===== src/rtl/two_power_mod_multistep.sv =====
// Computes 2^P mod M by repeated doubling with conditional subtract, STEPS doublings per cycle.
// Produces the Montgomery pre-scale constant for the RSA datapath; M==0 is reported via o_err.
module two_power_mod_multistep #(
    parameter int WIDTH     = 256,
    parameter int PWR_WIDTH = 32,
    parameter int STEPS     = 1
) (
    input  logic                 clk,
    input  logic                 rst,
    input  logic                 i_valid,
    output logic                 i_ready,
    input  logic [PWR_WIDTH-1:0] i_power,
    input  logic [WIDTH-1:0]     i_modulus,
    output logic                 o_valid,
    input  logic                 o_ready,
    output logic [WIDTH-1:0]     o_result,
    output logic                 o_err
);

    typedef enum logic [1:0] {IDLE, RUN, DONE} state_t;

    localparam logic [PWR_WIDTH-1:0] STEPS_W = PWR_WIDTH'(STEPS);

    state_t               state_q, state_d, accept_state;
    logic [PWR_WIDTH-1:0] pwr_q, pwr_d, cnt_q, cnt_d;
    logic [WIDTH-1:0]     mod_q, mod_d, r_q, r_d, r_run;
    logic                 err_q, err_d;
    logic                 accept, last_chunk;
    logic [PWR_WIDTH-1:0] rem, step;

    // One doubling; r < m keeps 2r within WIDTH+1 bits, and equality must reduce.
    function automatic logic [WIDTH-1:0] dbl_mod(input logic [WIDTH-1:0] r,
                                                 input logic [WIDTH-1:0] m);
        logic [WIDTH:0] shifted;
        shifted = {r, 1'b0};
        if (shifted >= {1'b0, m})
            shifted = shifted - {1'b0, m};
        return WIDTH'(shifted);
    endfunction

    assign accept       = i_valid && i_ready;
    assign rem          = pwr_q - cnt_q;
    assign last_chunk   = (rem <= STEPS_W);
    assign step         = (rem < STEPS_W) ? rem : STEPS_W;
    assign accept_state = (i_modulus == '0 || i_power == '0) ? DONE : RUN;

    always_ff @(posedge clk) begin
        if (rst)
            state_q <= IDLE;
        else
            state_q <= state_d;
    end

    always_comb begin
        state_d = state_q;
        case (state_q)
            IDLE: if (accept) state_d = accept_state;
            RUN:  if (last_chunk) state_d = DONE;
            DONE: begin
                if (accept)
                    state_d = accept_state;
                else if (o_ready)
                    state_d = IDLE;
            end
            default: state_d = IDLE;
        endcase
    end

    always_comb begin
        i_ready  = (state_q == IDLE) || (state_q == DONE && o_ready);
        o_valid  = (state_q == DONE);
        o_err    = (state_q == DONE) && err_q;
        o_result = (state_q == DONE && !err_q) ? r_q : '0;
    end

    // Unrolled doublings; stages beyond the remaining count pass r through.
    always_comb begin
        r_run = r_q;
        for (int i = 0; i < STEPS; i++) begin
            if (PWR_WIDTH'(i) < rem)
                r_run = dbl_mod(r_run, mod_q);
        end
    end

    always_comb begin
        pwr_d = pwr_q;
        mod_d = mod_q;
        cnt_d = cnt_q;
        r_d   = r_q;
        err_d = err_q;
        if (accept) begin
            pwr_d = i_power;
            mod_d = i_modulus;
            cnt_d = '0;
            err_d = (i_modulus == '0);
            r_d   = (i_modulus <= WIDTH'(1)) ? '0 : WIDTH'(1);
        end else if (state_q == RUN) begin
            r_d   = r_run;
            cnt_d = cnt_q + step;
        end
    end

    always_ff @(posedge clk) begin
        if (rst) begin
            pwr_q <= '0;
            mod_q <= '0;
            cnt_q <= '0;
            r_q   <= '0;
            err_q <= 1'b0;
        end else begin
            pwr_q <= pwr_d;
            mod_q <= mod_d;
            cnt_q <= cnt_d;
            r_q   <= r_d;
            err_q <= err_d;
        end
    end

endmodule


===== config.mk =====
export PLATFORM = asap7
export DESIGN_NAME = two_power_mod_multistep
export DESIGN_NICKNAME = d
export VERILOG_FILES = /design/src/rtl/two_power_mod_multistep.sv
export SDC_FILE = /design/constraint.sdc
export NUM_CORES = 2
export LEC_CHECK = 0
export ABC_AREA = 1
export BUFFER_PORTS_ARGS = -buffer_cell BUFx2_ASAP7_75t_R
export CAP_MARGIN = 10
export CORE_MARGIN = 1.5
export CORE_UTILIZATION = 60
export CORNER = BC
export CTS_CLUSTER_SIZE = 25
export DETAILED_ROUTE_END_ITERATION = 8
export PLACE_DENSITY = 0.82
export SLEW_MARGIN = 30
export SYNTH_ARGS = -nofsm -noshare
export SYNTH_HDL_FRONTEND = slang
export SYNTH_SLANG_ARGS = --single-unit

===== constraint.sdc =====
# times in ps, capacitances in fF
create_clock -name clk -period 700 [get_ports clk]
set_input_delay 35 -clock clk [delete_from_list [all_inputs] [get_ports clk]]
set_output_delay 35 -clock clk [all_outputs]
set_load 3 [all_outputs]

==> results.yml <==
finish:
  syn_to_final_growth_pct: 14.02
  multi_input_area_um2: 660.0
  diodes: 0
  postLayoutCellArea_um2: 1024
  fin_nets: 9999
  nFillCells: 7624
  stdcell_count: 10090
  drive_gt1_frac: 0.4389
  regArea_um2: 168.8
place:
  hpwl_mm: 23.03
  gp_congestion: 0.7286
  dp.cells: 8994
  port_buffers: 550
  place_ws_ps: 214.1
  place_area_um2: 933.0
synthesis:
  synth_ff_type: "DFFHQNx1"
  yosysSeqAreaShare: 0.1879
  postSynthCellCount: 8321
  syn_nets: 8614
  synthDistinctLibCells: 36
  yosysWarnings: 1
  ys_ff_latch: 579
  postSynth.asyncResetShare: 0
  syn_area_per_cell_um2: 0.1080
  synthTopCellsByCount: "INVx1, AND2x2, NOR2x1"
  yosysMostFrequentCell: "INVx1"
  syn-cell-area_um2: 898.5
  synthTopCellsByArea: "DFFHQNx1, OA21x2, AND2x2"
  synth_top_area_share: 0.1879
  yosysTopAreaCell: "DFFHQNx1"
detailed_routing:
  route.m3.wl_mm: 13.53
  drt_iter0_markers: 1377
  avgRoutedWirePerCell_um: 2.869
  viasPerCell: 8.035
  drc: 0
  wl_m2_mm: 8.961
  wl_mm: 28.94
  num_vias: 81050
  wl_m4_mm: 5.000
  ant_nets: 0
  drtPass1Iterations: 6
critical_path:
  critPathRequiredTime_ps: 760
  worstReg2RegStart: "cnt_q[1]$_SDFFE_PP0P_"
  worst-path-buf-inv: 3
  r2r_slack_ps: 152
  critPathLaunch: "cnt_q[1]$_SDFFE_PP0P_"
  rr_worst_depth: 18
  cpPeakStageDelay_ps: 60
  cp_top_family: "compound AO/OA/AOI/OAI gates"
  arrival_ps: 608
  crit_fanout: 96
  path_depth: 18
  crit_type: "reg2reg"
  crit_chain: "INVx2 -> NOR2x1 -> AOI21x1 -> NOR2x1 -> OAI21x1 -> OAI21x1 -> AOI21x1 -> XNOR2x2 -> NAND2x1 -> NOR2x1 -> NAND2x1 -> NOR2x1 -> AOI21x1 -> BUFx6f -> BUFx3 -> OA21x2 -> OAI21x1 -> AOI21x1"
  crit_slowest_cell: "DFFHQNx1"
  critPathLaunchType: "flip-flop"
  end_kind: "flip-flop"
  endpoint: "r_q[180]$_SDFFE_PP0P_"
  r2r_end: "r_q[180]$_SDFFE_PP0P_"
grt:
  grt_overflow: 0
  grt_pass1_wl_mm: 41.77
  grt_usage: 0.1902
  grt_pass1_vias: 72930
  grt_max_degree: 127
sta:
  setup_ws_ps: 151.8
  relSlewSlack: 0.2035
  period_share: 0.7831
  hold_viol: 0
  finalClockSkew_ps: 11.02
  min_period_ps: 548.2
  slew_viol_final: 0
  fin_tns_setup_ps: 0
  setup_viol: 0
  clock.fmax_ghz: 1.824
  worstMarginPinSlew_ps: 254.9
  rsz0062_at_grt: "false"
cts:
  postCtsSetupBuffers: 0
  cts_sinks: 579
  clock_latency_ps: 81
  cts_max_level: 2
  cts_tree: "done"
  clkTransAtPathRegs_ps: 22
  cts_root_buf: "BUFx8"
  cts_made_buffers: 34
  clk_path_buf_depth: 3
power:
  power_w: 0.01100
  powerDensity_nw_per_um2: 10730
  leakage_nw: 744.9
  ir_worst_vdd_uv: 3770
flow_run:
  max-cap-violations: 0
floorplan:
  die_w_um: 41.70
  dieArea_um2: 1739
  dieHeight_um: 41.70
  core_area_um2: 1482
  initial_utilization: 0.6061
  ios: 551
  rows: 142
outcome:
  status: "finished clean"
worst_hold_path:
  hp-class: "in2reg"
==> how the worst min path moves through the flow <==
stage / startpoint / endpoint / slack (ps) / depth (start not counted)
final: rst / r_q[34]$_SDFFE_PP0P_ / 3 / 3
after global routing: i_modulus[191] / mod_q[191]$_SDFFE_PP0P_ / 0.9 / 4
after CTS: i_modulus[51] / mod_q[51]$_SDFFE_PP0P_ / 0.005 / 5
after detailed placement: cnt_q[29]$_SDFFE_PP0P_ / cnt_q[29]$_SDFFE_PP0P_ / 42 / 1
after global placement: cnt_q[29]$_SDFFE_PP0P_ / cnt_q[29]$_SDFFE_PP0P_ / 40 / 1
after floorplan: cnt_q[29]$_SDFFE_PP0P_ / cnt_q[29]$_SDFFE_PP0P_ / 39 / 1
==> routing by layer <==
metal  up-vias  GRT usage  part of all wire
M4        1123    0.08003              0.17
M2       42470     0.4116              0.31
M6           8          0            0.0023
M7           -  0.0002210           0.00014
M1       29840          -                 -
M3        7521     0.3841              0.47
M5          84    0.05199             0.048
==> per-stage QoR <==
stage,util,hold WS (ps)
5_1_grt,0.6911,0.9252
3_3_place_gp,0.6288,39.90
6_report,0.6911,2.986
3_5_place_dp,0.6294,41.77
4_1_cts,0.6903,0.004642
2_1_floorplan,-,38.92
==> worst reg2reg max path, stage by stage, from the launching register on <==
cell,delay (ps)
DFFHQNx1,60
INVx2,18
NOR2x1,18
AOI21x1,23
NOR2x1,15
OAI21x1,19
OAI21x1,18
AOI21x1,14
XNOR2x2,26
NAND2x1,10
NOR2x1,9
NAND2x1,14
NOR2x1,15
AOI21x1,16
BUFx6f,38
BUFx3,90
OA21x2,107
OAI21x1,10
AOI21x1,11
==> flip-flops by register name, summed over array words and instances (netlist names) <==
register,flops
cnt_q,32
err_q,1
mod_q,256
pwr_q,32
r_q,256
state_q,2
==> layout by cell type, fill, tap and decap left out, drive strengths merged, types with 52 or more instances in the layout <==
cell type,count
AND2,987
AND3,52
AO21,828
AOI21,707
BUF,1690
DFFHQN,579
INV,1066
MAJ,114
NAND2,615
NOR2,988
OA21,868
OAI21,488
OR4,58
XNOR2,234
XOR2,300
==> where the power goes <==
part	switching, W	leakage (nW)	internal, W
logic	0.00460	637	0.00345
registers	0.000269	94.3	0.00163
clock network	0.000513	13.9	0.000529
total	0.00539	745	0.00561
==> cell families after synthesis <==
family / Yosys count / share of synthesized area
xor+xnor: 534 / 0.09532
buf+inv: 1352 / 0.07769
simple gates: 2807 / 0.2802
flops: 579 / 0.1879
fa+ha+maj: 115 / 0.01688
compound gates: 2934 / 0.3420
==> timing repair <==
action | CTS | global route
gates resized for setup | 0 | 0
hold endpoints to repair | 354 | 2
hold buffers | 1027 | 2
==> final cells by class <==
type / count / share of cell area
Timing Repair Buffer: 1642 / 0.1202
Clock inverter: 13 / 0.002704
Tap cell: 356 / 0.01013
Clock buffer: 48 / 0.01244
Inverter: 1059 / 0.04543
Sequential cell: 579 / 0.1648
Multi-Input combinational cell: 6390 / 0.6443
Note: power is estimated with default switching activity, not from simulation.
